**config.mk**
```make
export PLATFORM = asap7
export DESIGN_NAME = pdu_bufwriter_flat
export DESIGN_NICKNAME = d
export VERILOG_FILES = /design/src/rtl/pdu_bufwriter_if.sv /design/src/rtl/pdu_bufwriter.sv /design/src/flat_wrapper.sv
export SDC_FILE = /design/constraint.sdc
export NUM_CORES = 1
export LEC_CHECK = 0
export BUFFER_PORTS_ARGS = -buffer_cell BUFx2_ASAP7_75t_R
export CAP_MARGIN = 0
export CORE_UTILIZATION = 45
export CORNER = TC
export CTS_BUF_LIST = BUFx8_ASAP7_75t_R BUFx16f_ASAP7_75t_R
export DETAILED_ROUTE_END_ITERATION = 7
export GPL_ROUTABILITY_DRIVEN = 0
export HOLD_SLACK_MARGIN = 12.0
export REMOVE_ABC_BUFFERS = 1
export SETUP_SLACK_MARGIN = 40.0
export SLEW_MARGIN = 20
export SYNTH_ARGS = -nofsm -noshare
export SYNTH_HDL_FRONTEND = slang
export SYNTH_SLANG_ARGS = --single-unit
```
**constraint.sdc**
```tcl
# times in ps, capacitances in fF
create_clock -name clk -period 570 [get_ports clk]
set_input_delay 28.5 -clock clk [delete_from_list [all_inputs] [get_ports clk]]
set_output_delay 28.5 -clock clk [all_outputs]
set_load 0.5 [all_outputs]
```
**src/rtl/pdu_bufwriter_if.sv**
```systemverilog
// -----------------------------------------------------------------------------
// pdu_bufwriter_if
//   Bundles the fragment stream from the instruction decoder and the to_pdubuf
//   read side used by the PDU into a single interface.
//
//   Fragment side : in_valid, in_ready, in_opcode, in_lqvalid, in_lqaddr,
//                   in_lpp, in_op, in_mreg, in_last
//   PDU side      : to_pdubuf_rd_en, to_pdubuf_dout, to_pdubuf_empty,
//                   to_pdubuf_full, to_pdubuf_count
//   Status        : err_lqaddr
//
//   modport master : the decoder / PDU environment (drives fragments and rd_en)
//   modport slave  : pdu_bufwriter itself
// -----------------------------------------------------------------------------
interface pdu_bufwriter_if #(
    parameter int NUM_LQ    = 4,
    parameter int LQADDR_BW = 2,
    parameter int OPCODE_BW = 5,
    parameter int DEPTH     = 4
);
    localparam int ENTRY_W = OPCODE_BW + NUM_LQ * (3 + OPCODE_BW + LQADDR_BW);
    localparam int CNT_W   = $clog2(DEPTH) + 1;

    logic                 in_valid;
    logic                 in_ready;
    logic [OPCODE_BW-1:0] in_opcode;
    logic                 in_lqvalid;
    logic [LQADDR_BW-1:0] in_lqaddr;
    logic [1:0]           in_lpp;
    logic [OPCODE_BW-1:0] in_op;
    logic [LQADDR_BW-1:0] in_mreg;
    logic                 in_last;

    logic                 to_pdubuf_rd_en;
    logic [ENTRY_W-1:0]   to_pdubuf_dout;
    logic                 to_pdubuf_empty;
    logic                 to_pdubuf_full;
    logic [CNT_W-1:0]     to_pdubuf_count;

    logic                 err_lqaddr;

    modport master (
        output in_valid, in_opcode, in_lqvalid, in_lqaddr, in_lpp, in_op, in_mreg, in_last,
        output to_pdubuf_rd_en,
        input  in_ready,
        input  to_pdubuf_dout, to_pdubuf_empty, to_pdubuf_full, to_pdubuf_count,
        input  err_lqaddr
    );

    modport slave (
        input  in_valid, in_opcode, in_lqvalid, in_lqaddr, in_lpp, in_op, in_mreg, in_last,
        input  to_pdubuf_rd_en,
        output in_ready,
        output to_pdubuf_dout, to_pdubuf_empty, to_pdubuf_full, to_pdubuf_count,
        output err_lqaddr
    );
endinterface

```
**src/rtl/pdu_bufwriter.sv**
```systemverilog
// -----------------------------------------------------------------------------
// pdu_bufwriter
//   Producer end of the to_pdubuf path. Collects per-logical-qubit fragments
//   into one packed {opcode, lqlist, lpplist, oplist, mreglist} entry per
//   instruction and queues finished entries in a first-word-fall-through FIFO
//   that the PDU drains.
//
//   Ports
//     clk  : clock
//     rst  : synchronous active-high reset
//     bus  : pdu_bufwriter_if.slave
//            fragment in  : in_valid/in_ready handshake, in_opcode (first
//                           fragment only), in_lqvalid, in_lqaddr, in_lpp,
//                           in_op, in_mreg, in_last
//            PDU out      : to_pdubuf_rd_en, to_pdubuf_dout (head entry, blank
//                           when empty), to_pdubuf_empty/full/count
//            status       : err_lqaddr (sticky out-of-range LQ address)
// -----------------------------------------------------------------------------
module pdu_bufwriter #(
    parameter int NUM_LQ    = 4,
    parameter int LQADDR_BW = 2,
    parameter int OPCODE_BW = 5,
    parameter int DEPTH     = 4
) (
    input logic             clk,
    input logic             rst,
    pdu_bufwriter_if.slave  bus
);
    localparam int PTR_W = $clog2(DEPTH);
    localparam int CNT_W = PTR_W + 1;

    // Field order matches the packed bus layout, MSB first.
    typedef struct packed {
        logic [OPCODE_BW-1:0]        opcode;
        logic [NUM_LQ-1:0]           lqlist;
        logic [2*NUM_LQ-1:0]         lpplist;
        logic [NUM_LQ*OPCODE_BW-1:0] oplist;
        logic [NUM_LQ*LQADDR_BW-1:0] mreglist;
    } entry_t;

    typedef enum logic [1:0] {
        S_IDLE    = 2'd0,  // no partial instruction
        S_COLLECT = 2'd1,  // partial instruction open
        S_HOLD    = 2'd2   // instruction complete, waiting for FIFO space
    } state_t;

    function automatic entry_t blank_entry();
        entry_t e;
        e.opcode   = '1;   // INVALID opcode
        e.lqlist   = '0;
        e.lpplist  = '0;   // PP_I everywhere
        e.oplist   = '1;
        e.mreglist = '0;
        return e;
    endfunction

    // Out-of-range addresses match no slice, so they leave the entry untouched.
    // A repeated address simply overwrites its slice: last write wins.
    function automatic entry_t merge_frag(
        input entry_t               e,
        input logic                 lqvalid,
        input logic [LQADDR_BW-1:0] lqaddr,
        input logic [1:0]           lpp,
        input logic [OPCODE_BW-1:0] op,
        input logic [LQADDR_BW-1:0] mreg
    );
        entry_t r;
        r = e;
        for (int i = 0; i < NUM_LQ; i++) begin
            if (lqvalid && (int'(lqaddr) == i)) begin
                r.lqlist[i]                              = 1'b1;
                r.lpplist[2*i +: 2]                      = lpp;
                r.oplist[i*OPCODE_BW +: OPCODE_BW]       = op;
                r.mreglist[i*LQADDR_BW +: LQADDR_BW]     = mreg;
            end
        end
        return r;
    endfunction

    state_t            state, state_nxt;
    entry_t            asm_q, asm_nxt;
    entry_t            seed;
    logic              err_q, err_nxt;
    logic              accept;
    logic              lq_bad;
    logic              push;
    logic              pop;

    logic [PTR_W-1:0]  wr_ptr, rd_ptr;
    logic [CNT_W-1:0]  count;
    logic              full, empty;
    entry_t            mem [DEPTH];

    assign bus.in_ready = (state != S_HOLD);
    assign accept       = bus.in_valid && bus.in_ready;
    assign lq_bad       = bus.in_lqvalid && (int'(bus.in_lqaddr) >= NUM_LQ);

    assign full  = (count == CNT_W'(DEPTH));
    assign empty = (count == '0);
    assign pop   = bus.to_pdubuf_rd_en && !empty;   // reads on empty are ignored

    // ---------------------------------------------------------------- FSM
    // NOTE: every signal driven here gets a default before the case statement,
    // so no path leaves it unassigned and no latch is inferred.
    always_comb begin
        state_nxt   = state;
        asm_nxt     = asm_q;
        push        = 1'b0;
        seed        = blank_entry();
        seed.opcode = bus.in_opcode;
        err_nxt     = err_q | (accept & lq_bad);

        case (state)
            S_IDLE: begin
                // First fragment starts from a blank entry and fixes the opcode.
                if (accept) begin
                    asm_nxt   = merge_frag(seed, bus.in_lqvalid, bus.in_lqaddr,
                                           bus.in_lpp, bus.in_op, bus.in_mreg);
                    state_nxt = bus.in_last ? S_HOLD : S_COLLECT;
                end
            end
            S_COLLECT: begin
                if (accept) begin
                    asm_nxt = merge_frag(asm_q, bus.in_lqvalid, bus.in_lqaddr,
                                         bus.in_lpp, bus.in_op, bus.in_mreg);
                    if (bus.in_last) begin
                        state_nxt = S_HOLD;
                    end
                end
            end
            S_HOLD: begin
                // A full FIFO still accepts the push when the PDU pops in the
                // same cycle, since a slot frees up on that edge.
                if (!full || bus.to_pdubuf_rd_en) begin
                    push      = 1'b1;
                    state_nxt = S_IDLE;
                end
            end
            default: state_nxt = S_IDLE;
        endcase
    end

    // NOTE: sequential state uses non-blocking assignments so every register
    // samples the pre-edge value of every other register.
    always_ff @(posedge clk) begin
        if (rst) begin
            state <= S_IDLE;
            asm_q <= blank_entry();
            err_q <= 1'b0;
        end else begin
            state <= state_nxt;
            asm_q <= asm_nxt;
            err_q <= err_nxt;
        end
    end

    // ---------------------------------------------------------------- FIFO
    always_ff @(posedge clk) begin
        if (rst) begin
            wr_ptr <= '0;
            rd_ptr <= '0;
            count  <= '0;
        end else begin
            if (push) wr_ptr <= wr_ptr + 1'b1;   // wraps naturally, DEPTH is 2^n
            if (pop)  rd_ptr <= rd_ptr + 1'b1;
            if (push && !pop) begin
                count <= count + 1'b1;
            end else if (pop && !push) begin
                count <= count - 1'b1;
            end
        end
    end

    // NOTE: the storage array has no reset; count gates visibility, so stale
    // contents are never observed and the array maps cleanly onto RAM.
    always_ff @(posedge clk) begin
        if (push) begin
            mem[wr_ptr] <= asm_q;
        end
    end

    always_comb begin
        bus.to_pdubuf_dout = empty ? blank_entry() : mem[rd_ptr];
    end

    assign bus.to_pdubuf_empty = empty;
    assign bus.to_pdubuf_full  = full;
    assign bus.to_pdubuf_count = count;
    assign bus.err_lqaddr      = err_q;

endmodule
```
**src/flat_wrapper.sv**
```systemverilog
// flat-port wrapper written by rule: the top's interface ports become plain ports
module pdu_bufwriter_flat 
#(
    parameter int NUM_LQ    = 4,
    parameter int LQADDR_BW = 2,
    parameter int OPCODE_BW = 5,
    parameter int DEPTH     = 4
)
  (clk, rst, bus_in_valid, bus_in_opcode, bus_in_lqvalid, bus_in_lqaddr, bus_in_lpp, bus_in_op, bus_in_mreg, bus_in_last, bus_to_pdubuf_rd_en, bus_in_ready, bus_to_pdubuf_dout, bus_to_pdubuf_empty, bus_to_pdubuf_full, bus_to_pdubuf_count, bus_err_lqaddr);
  pdu_bufwriter_if #(.NUM_LQ(NUM_LQ), .LQADDR_BW(LQADDR_BW), .OPCODE_BW(OPCODE_BW), .DEPTH(DEPTH)) bus_i ();
  input logic clk;
  input logic rst;
  input wire logic [$bits(bus_i.in_valid)-1:0] bus_in_valid;
  input wire logic [$bits(bus_i.in_opcode)-1:0] bus_in_opcode;
  input wire logic [$bits(bus_i.in_lqvalid)-1:0] bus_in_lqvalid;
  input wire logic [$bits(bus_i.in_lqaddr)-1:0] bus_in_lqaddr;
  input wire logic [$bits(bus_i.in_lpp)-1:0] bus_in_lpp;
  input wire logic [$bits(bus_i.in_op)-1:0] bus_in_op;
  input wire logic [$bits(bus_i.in_mreg)-1:0] bus_in_mreg;
  input wire logic [$bits(bus_i.in_last)-1:0] bus_in_last;
  input wire logic [$bits(bus_i.to_pdubuf_rd_en)-1:0] bus_to_pdubuf_rd_en;
  output wire logic [$bits(bus_i.in_ready)-1:0] bus_in_ready;
  output wire logic [$bits(bus_i.to_pdubuf_dout)-1:0] bus_to_pdubuf_dout;
  output wire logic [$bits(bus_i.to_pdubuf_empty)-1:0] bus_to_pdubuf_empty;
  output wire logic [$bits(bus_i.to_pdubuf_full)-1:0] bus_to_pdubuf_full;
  output wire logic [$bits(bus_i.to_pdubuf_count)-1:0] bus_to_pdubuf_count;
  output wire logic [$bits(bus_i.err_lqaddr)-1:0] bus_err_lqaddr;
  assign bus_i.in_valid = bus_in_valid;
  assign bus_i.in_opcode = bus_in_opcode;
  assign bus_i.in_lqvalid = bus_in_lqvalid;
  assign bus_i.in_lqaddr = bus_in_lqaddr;
  assign bus_i.in_lpp = bus_in_lpp;
  assign bus_i.in_op = bus_in_op;
  assign bus_i.in_mreg = bus_in_mreg;
  assign bus_i.in_last = bus_in_last;
  assign bus_i.to_pdubuf_rd_en = bus_to_pdubuf_rd_en;
  assign bus_in_ready = bus_i.in_ready;
  assign bus_to_pdubuf_dout = bus_i.to_pdubuf_dout;
  assign bus_to_pdubuf_empty = bus_i.to_pdubuf_empty;
  assign bus_to_pdubuf_full = bus_i.to_pdubuf_full;
  assign bus_to_pdubuf_count = bus_i.to_pdubuf_count;
  assign bus_err_lqaddr = bus_i.err_lqaddr;
  pdu_bufwriter #(.NUM_LQ(NUM_LQ), .LQADDR_BW(LQADDR_BW), .OPCODE_BW(OPCODE_BW), .DEPTH(DEPTH)) u_core (.clk(clk), .rst(rst), .bus(bus_i));
endmodule
```
==> impl_metrics.ini, run 1 <==
[setup_path]
critical_path.endpoint = bus_to_pdubuf_dout[40]
crit_arrival_ps = 433
start_kind = register
critPathTopFamily = flip-flops
crit_path_top_delay_cell = DFFHQNx3
cp_num_cells = 4
critical_path.endpoint_type = output pin
worst-path-buf-inv = 2
crit_fanout = 80
reg2reg_slack_ps = 143
crit_type = register to output pin
r2r-start = u_core.state[1]$_SDFFE_PP0P_
cp_cell_sequence = BUFx10 > OA211x2 > OR3x1 > BUFx2
critical_path_required_ps = 542
r2r-end = u_core.mem[0][39]$_DFFE_PP_
r2r_cells = 6
crit_path_max_incr_delay_ps = 129

[power_and_ir_drop]
p_int_mw = 0.8560
p_switching_mw = 0.2824
combPwrFrac_pct = 14.9
power.leakage_nw = 166.6
seqPwrFrac_pct = 53.0
p_clk_share_pct = 32.1
swShare_pct = 24.81
ir_drop_uv = 1743
powerDensity_mw_per_mm2 = 6640

[routing]
drt-initial-drc-count = 229
wirelength_um = 3554
vias_per_cell = 7.666
routedWlPerCell_um = 2.441
drtAntennaViolNets = 0
first_pass_iters = 4
num_vias = 11161
route.detailed.drc = 0

[cells_and_area]
nets = 1325
final_common_cell = DFFHQNx1
area_delta_synth_final_pct = 6.714
num_antenna_cells = 0
layout_common_cells = 235 x DFFHQNx1, 144 x INVx1, 140 x AND3x1
fin_cells = 1456
drive_above_1_share_pct = 29.82
finalInstanceArea_um2 = 171.5

[placement]
io_buffers = 72
pre_cts_ws_ps = 155.6
dpl.hpwl_um = 2004
placedCellCount = 1374
placed_area_um2 = 162.6

[clock_network]
htreeDepth = 1
cts_resized = 0
ctsLongestPathBuffers = 3
cts_tree = done
clkLatencyLatePin_ps = 84
clkTransAtPathRegs_ps = 15
postCtsSetupRepairBufs = 0
cts_root_buf = BUFx8
numCtsBuffers = 29
cts.sinks = 236

[timing]
drv_slew = 0
tns_ps = 0
rsz0062_at_grt = false
setup_slack_ps = 108.9
setup_viol = 0
finalCritPeriodShare_pct = 80.90
hold_viol = 0
layout_min_cycle_time_ps = 461.1
tightest_slew_ps = 258.3
finClkSkew_ps = 5.898
slew_headroom_pct = 19.29
max_freq_ghz = 2.169

[grt]
track_usage_pct = 9.706
first_global_vias = 9877
grt_max_degree = 145
overflow = 0
grt_pass1_wl_um = 5384

[run_status]
status = finished, final reports clean

[hold_path]
min_from = bus_in_op[3]
hold_class = input port to register
min_path_cells = 4

[yosys]
synth_cell_types = 27
yosysSeqAreaShare_pct = 42.83
synthArstFlopShare_pct = 0
ys_warn_count = 1
synth.cell_area_um2 = 160.7
synth-main-ff-cell = DFFHQNx1
synthCells = 1248
syn_area_per_cell_um2 = 0.1288
ys_ff_latch = 236

[floorplan]
coreArea_um2 = 351.1
start_util_pct = 45.77
num_io_pins = 74
die_h_um = 20.90
dieArea_um2 = 436.6
num_rows = 69
die_w_um = 20.90

[run]
maxCapViolCount = 0
==> repair_timing <==
action | in CTS | in global routing
hold buffers | 33 | 3
setup endpoints to repair | 0 | 0
hold endpoints to repair | 48 | 4
==> metrics by stage <==
step	util, %	hold WS [ps]	total power [mW]
after floorplan	-	23.21	0.7548
after detailed placement	46.31	52.97	0.7847
final	48.84	16.16	1.139
after CTS	48.78	12.06	1.142
after global placement	46.31	52.47	0.7830
after global routing	48.84	12.86	1.169
==> worst min-delay path: cells and delay by family <==
kind | cells | cell delay [ps]
AO/OA/AOI/OAI | 1 | 20
buffers and inverters | 2 | 38
AND/OR/NAND/NOR | 1 | 25
==> registers in the layout, summed over array words and instances, names as in the netlist, named ones only <==
signal,cells
u_core.mem,180
u_core.wr_ptr,2
u_core.bus.to_pdubuf_count,3
u_core.asm_q,45
u_core.rd_ptr,2
u_core.state,2
==> kinds of logic (layout without fill, tap and decap cells) <==
group / count (synthesis) / in the layout / share of synthesized area (%)
DFF: 236 / 236 / 42.83
other: 1 / 1 / 0.02722
and+or+nand+nor: 373 / 373 / 20.60
AOI/OAI and AO/OA: 400 / 400 / 26.86
buffers and inverters: 236 / 306 / 9.491
xor gates and xnor gates: 2 / 2 / 0.1996
==> worst min path at each step <==
stage | end | slack, ps
after floorplan | u_core.asm_q[0]$_SDFFE_PP0P_ | 23
after global placement | u_core.mem[3][38]$_DFFE_PP_ | 52
after CTS | u_core.asm_q[12]$_SDFFE_PP1P_ | 12
after detailed placement | u_core.mem[1][29]$_DFFE_PP_ | 53
after global routing | u_core.state[1]$_SDFFE_PP0P_ | 13
final | u_core.asm_q[11]$_SDFFE_PP1P_ | 16
==> Yosys cell counts (3+ instances only) <==
master	n	area (um2)
BUFx3	3	0.2624
BUFx12f	9	2.362
NOR2x1	12	1.050
DFFHQNx1	236	68.82
OR4x1	5	0.5103
AOI21x1	133	15.51
AND2x2	20	1.750
NAND2x2	4	0.5832
OR2x2	22	1.925
BUFx2	90	6.561
NAND2x1	105	9.185
INVx1	132	5.774
OA21x2	90	9.185
AO21x1	80	6.998
AND3x1	140	12.25
OR3x1	60	5.249
OA211x2	92	10.73
==> metal layers <==
| metal | wire length, um | share of wire (%) | up-vias | track usage [%] |
|---|---|---|---|---|
| M2 | 1523 | 43 | 6207 | 24.60 |
| M7 | 0 | 0 | - | 0 |
| M1 | - | - | 4350 | - |
| M6 | 0 | 0 | 0 | 0 |
| M5 | 77 | 2.2 | 0 | 1.513 |
| M4 | 260 | 7.3 | 84 | 1.587 |
| M3 | 1692 | 48 | 520 | 19.40 |
==> power groups by stage <==
stage	logic, mW	registers (mW)	clock network [mW]
after floorplan	0.134	0.621	0
after global placement	0.164	0.619	0
after detailed placement	0.166	0.619	0
after CTS	0.170	0.604	0.368
after global routing	0.179	0.605	0.385
final	0.170	0.603	0.366
==> area by class of cell <==
cell class,instances,area (um2)
clock buffer,32,5.599
clock inverter,14,0.6415
fill,1873,179.6
inverter,132,5.774
multi-input combinational,775,76.57
sequential,236,68.85
tap,138,4.024
tie,1,0.04374
timing repair buffer,128,9.973
No activity file was read; power rests on OpenSTA's default activity.
==> run 2, diff against run 1 <==
Settings changed: PLACE_DENSITY set to 0.66.
Clock period 570 ps to 390 ps, I/O delays scaled along.
==> run 2 against run 1 <==
Register-to-register slack worse by 120 ps. Total power up 52%. Worst setup slack worse by 83 ps. Critical path depth up 2. Final area up 3.4%. Worst hold slack worse by 2.0 ps. Sequential cell count unchanged. Largest cell class unchanged. Die area unchanged. Utilization up 1.7 points.
==> impl_metrics.ini, run 2 (synthesis results as in run 1) <==
[placement]
dpl.hpwl_um = 2007
pre_cts_ws_ps = 65.04
placedCellCount = 1379
io_buffers = 72
placed_area_um2 = 163.3

[timing]
slew_headroom_pct = 39.92
finalCritPeriodShare_pct = 93.25
drv_slew = 0
setup_slack_ps = 26.34
hold_viol = 0
layout_min_cycle_time_ps = 363.7
tightest_slew_ps = 192.3
max_freq_ghz = 2.750
setup_viol = 0
finClkSkew_ps = 6.231
hold-worst-slack_ps = 14.19
tns_ps = 0
rsz0062_at_grt = true

[floorplan]
start_util_pct = 45.77
coreArea_um2 = 351.1
die_w_um = 20.90
dieArea_um2 = 436.6
num_io_pins = 74
num_rows = 69
die_h_um = 20.90

[cells_and_area]
largest_register_ffs = 180
regMostFlops = u_core.mem
area_delta_synth_final_pct = 10.33
finalInstanceArea_um2 = 177.3
final_common_cell = DFFHQNx1
fin_cells = 1492
final_util_pct = 50.49
nets = 1354
num_antenna_cells = 0
layout_common_cells = 232 x DFFHQNx1, 148 x INVx1, 140 x AND3x1
drive_above_1_share_pct = 31.91

[setup_path]
cp_num_cells = 6
crit_path_max_incr_delay_ps = 66
critPathTopFamily = compound AO/OA/AOI/OAI gates
reg2reg_slack_ps = 26
critical_path.endpoint_type = register
r2r-start = u_core.bus.to_pdubuf_count[2]$_SDFFE_PP0P_
r2r-end = u_core.bus.to_pdubuf_count[0]$_SDFFE_PP0P_
crit_path_top_delay_cell = DFFHQNx2
crit_fanout = 125
crit_arrival_ps = 445
critPathMostFrequentCell = AO21x1
cp_cell_sequence = BUFx3 > OR2x2 > OA211x2 > BUFx10 > AO21x1 > AO21x1
start_kind = register
r2r_cells = 6
critical_path_required_ps = 471
crit_type = register to register
worst-path-buf-inv = 2

[routing]
wirelength_um = 3608
route.detailed.drc = 0
drt-initial-drc-count = 317
routedWlPerCell_um = 2.418
vias_per_cell = 7.772
first_pass_iters = 4
wl_m4_um = 360
m3_length_um = 1693
num_vias = 11596
drtAntennaViolNets = 0
m2_length_um = 1487

[clock_network]
clkLatencyLatePin_ps = 85
htreeDepth = 1
numCtsBuffers = 28
cts_root_buf = BUFx8
cts_tree = done
cts.sinks = 236
ctsLongestPathBuffers = 3
clkTransAtPathRegs_ps = 16

[hold_path]
min_to = u_core.asm_q[0]$_SDFFE_PP0P_
min_from = bus_in_mreg[0]
min_path_cells = 5
hold_class = input port to register

[grt]
overflow = 0
grt_max_degree = 126
track_usage_pct = 9.521
first_global_vias = 10125
grt_pass1_wl_um = 5349

[power_and_ir_drop]
ir_drop_uv = 2917
p_total_mw = 1.731
power.leakage_nw = 179.6
powerDensity_mw_per_mm2 = 9767

[run]
maxCapViolCount = 0

[run_status]
status = finished, final reports clean
## run 2: cell count changes in the layout (fill, tap and decap cells not counted), sizes merged
cell / delta
INV: +2
BUF: +34
## run 2: per-layer routing
layer	GRT usage, %	up-vias	part of all wire, %
M1	-	4415	-
M2	24.24	6483	41
M3	18.70	622	47
M4	2.008	76	10
M5	1.355	0	1.9
M6	0	0	0
M7	0	-	0
## run 2: final cells by class
class,count,area (um2)
clock buffer,36,6.444
clock inverter,16,0.6998
fill,1817,173.8
inverter,132,5.774
multi-input combinational,775,76.81
sequential,236,68.89
tap,138,4.024
tie,1,0.04374
timing repair buffer,158,14.59
## run 2: worst min-delay path: cells and delay by family
kind                   cells  cell delay, ps
buffers and inverters      3              60
AO/OA/AOI/OAI              1              11
AND/OR/NAND/NOR            1              17
## run 2: where the power goes
| part | internal (mW) | switching (mW) |
|---|---|---|
| Combinational | 0.147 | 0.122 |
| Clock | 0.326 | 0.257 |
| Sequential | 0.834 | 0.0449 |
| Total | 1.31 | 0.424 |
## run 2: timing repair
item | 4_1_cts | 5_1_grt
pin swaps | 0 | 17
setup buffers | 2 | 6
gates resized for setup | 6 | 30
hold buffers | 44 | 2
endpoints found under the hold margin | 48 | 2
endpoints found under the setup margin | 43 | 39
cloned | 0 | 7
## run 2: worst max path at each step
| stage | start | end | slack (ps) |
|---|---|---|---|
| 3_3_place_gp | u_core.bus.to_pdubuf_count[0]$_SDFFE_PP0P_ | u_core.mem[1][25]$_DFFE_PP_ | 70 |
| 5_1_grt | register | bus_to_pdubuf_dout[21] | 37 |
| 4_1_cts | u_core.bus.to_pdubuf_count[0]$_SDFFE_PP0P_ | bus_to_pdubuf_dout[21] | 41 |
| 2_1_floorplan | register | bus_to_pdubuf_dout[0] | -371 |
| 6_report | u_core.bus.to_pdubuf_count[2]$_SDFFE_PP0P_ | u_core.bus.to_pdubuf_count[0]$_SDFFE_PP0P_ | 26 |
| 3_5_place_dp | u_core.bus.to_pdubuf_count[0]$_SDFFE_PP0P_ | u_core.mem[3][25]$_DFFE_PP_ | 65 |
==> run 3, diff against run 2 <==
Settings changed: CTS_BUF_LIST BUFx8_ASAP7_75t_R BUFx16f_ASAP7_75t_R to not set.
==> run 3 against run 2 <==
Wire length up 0.53%. Sequential share of layout area down 0.38 points. Via count up 0.71%. Worst hold slack better by 4.8 ps. Combinational power about the same. Clock skew up 2.3 ps. Non-clock buffer count up 36. Clock power about the same. Utilization up 0.50 points. Global-route usage up 0.37 points. Sequential power about the same. Largest cell class unchanged.
==> impl_metrics.ini, run 3 (synthesis results as in run 1) <==
[floorplan]
num_rows = 69
die_w_um = 20.90
num_io_pins = 74
start_util_pct = 45.77
dieArea_um2 = 436.6
die_h_um = 20.90
coreArea_um2 = 351.1

[clock_network]
ctsLongestPathBuffers = 3
clkLatencyLatePin_ps = 102
cts_root_buf = BUFx4
numCtsBuffers = 28
clkTransAtPathRegs_ps = 16
cts_tree = done
htreeDepth = 1
cts.sinks = 236

[grt]
track_usage_pct = 9.891
grt_pass1_wl_um = 5543
grt_max_degree = 126
overflow = 0
first_global_vias = 10528

[cells_and_area]
layout_common_cells = 232 x DFFHQNx1, 177 x BUFx2, 140 x AND3x1
largest_register_ffs = 180
drive_above_1_share_pct = 34.68
final_common_cell = DFFHQNx1
regMostFlops = u_core.mem
num_antenna_cells = 0
nets = 1390
area_delta_synth_final_pct = 11.41

[setup_path]
r2r-start = u_core.bus.to_pdubuf_count[2]$_SDFFE_PP0P_
cp_cell_sequence = BUFx12f > BUFx16f > OA211x2 > OA21x2 > BUFx2
critPathTopFamily = buffers and inverters
start_kind = register
crit_type = register to output pin
crit_path_top_delay_cell = DFFHQNx3
crit_path_max_incr_delay_ps = 73
crit_fanout = 48
critical_path_required_ps = 371
critical_path.endpoint_type = output pin
crit_arrival_ps = 339
worst-path-buf-inv = 3

[power_and_ir_drop]
combPwrFrac_pct = 15.6
p_clk_share_pct = 33.7
p_switching_mw = 0.4230
ir_drop_uv = 2761
powerDensity_mw_per_mm2 = 9661
p_int_mw = 1.306
power.leakage_nw = 180.3
seqPwrFrac_pct = 50.7
swShare_pct = 24.46
p_total_mw = 1.730

[timing]
drv_slew = 0
tns_ps = 0
layout_min_cycle_time_ps = 358.3
max_freq_ghz = 2.791
slew_headroom_pct = 41.48
finClkSkew_ps = 8.495
hold_viol = 0
hold-worst-slack_ps = 19.02
finalCritPeriodShare_pct = 91.88
tightest_slew_ps = 187.3
rsz0062_at_grt = true
setup_viol = 0

[routing]
wirelength_um = 3627
vias_per_cell = 7.643
wl_m4_um = 345
drtAntennaViolNets = 0
m2_length_um = 1496
routedWlPerCell_um = 2.374
drt-initial-drc-count = 280
num_vias = 11678
route.detailed.drc = 0
m3_length_um = 1714
first_pass_iters = 4

[placement]
io_buffers = 72
dpl.hpwl_um = 2007

[run_status]
status = finished, final reports clean

[hold_path]
min_from = bus_in_lqvalid
hold_class = input port to register

[run]
maxCapViolCount = 0
run 3: cell types whose count changed in the layout (fill, tap and decap cells not counted), sizes merged:
cell  delta
INV     -16
BUF     +52
run 3: cell type report:
cell class	instances	area [um2]
inverters	132	5.774
flip-flops and latches	236	68.89
fillers	1822	172.1
clock buffers	52	7.100
repair buffers	194	16.50
well taps	138	4.024
multi-input cells	775	76.69
tie cells	1	0.04374
run 3: final timing paths:
path / endpoint / slack, ps / depth (start not counted)
max reg2reg: u_core.bus.to_pdubuf_count[0]$_SDFFE_PP0P_ / 33 / 6
max: bus_to_pdubuf_dout[36] / 32 / 5
min reg2reg: u_core.mem[1][42]$_DFFE_PP_ / 53 / 1
min: u_core.asm_q[37]$_SDFFE_PP0P_ / 19 / 4
run 3: repair_timing:
action	CTS	global route
hold endpoints to repair	54	2
gates cloned	3	0
gates resized for setup	27	7
setup buffers	5	0
setup endpoints to repair	45	45
pin swaps	7	7
hold buffers	87	2
run 3: routing by layer:
layer  share of wire [%]  GRT usage (%)  vias up
M7                     0              0        -
M6                     0              0        0
M5                   1.9          1.485        0
M4                   9.5          2.017       79
M3                    47          19.70      611
M2                    41          24.85     6501
M1                     -              -     4487
run 3: power groups by stage:
stage	logic [mW]	clock network, mW	registers [mW]
after global routing	0.285	0.609	0.880
after floorplan	0.196	0	0.908
after CTS	0.269	0.585	0.878
after global placement	0.244	0	0.902
final	0.270	0.582	0.877
after detailed placement	0.247	0	0.903
run 3: worst reg2reg max path, stage delays in order (launching register included):
cell and delay [ps]:
DFFHQNx2 64, BUFx3 29, OR2x2 25, OA211x2 55
BUFx10 57, AO21x1 102, AO21x1 23
run 3: stage by stage:
step	std cells	setup slack, ps	utilization (%)	area, um2
2_1_floorplan	1144	-370.9	-	151.2
3_3_place_gp	1379	70.32	46.52	163.3
3_5_place_dp	1379	65.04	46.52	163.3
4_1_cts	1526	37.49	50.88	178.6
5_1_grt	1528	23.60	50.99	179.0
6_report	1528	31.67	50.99	179.0
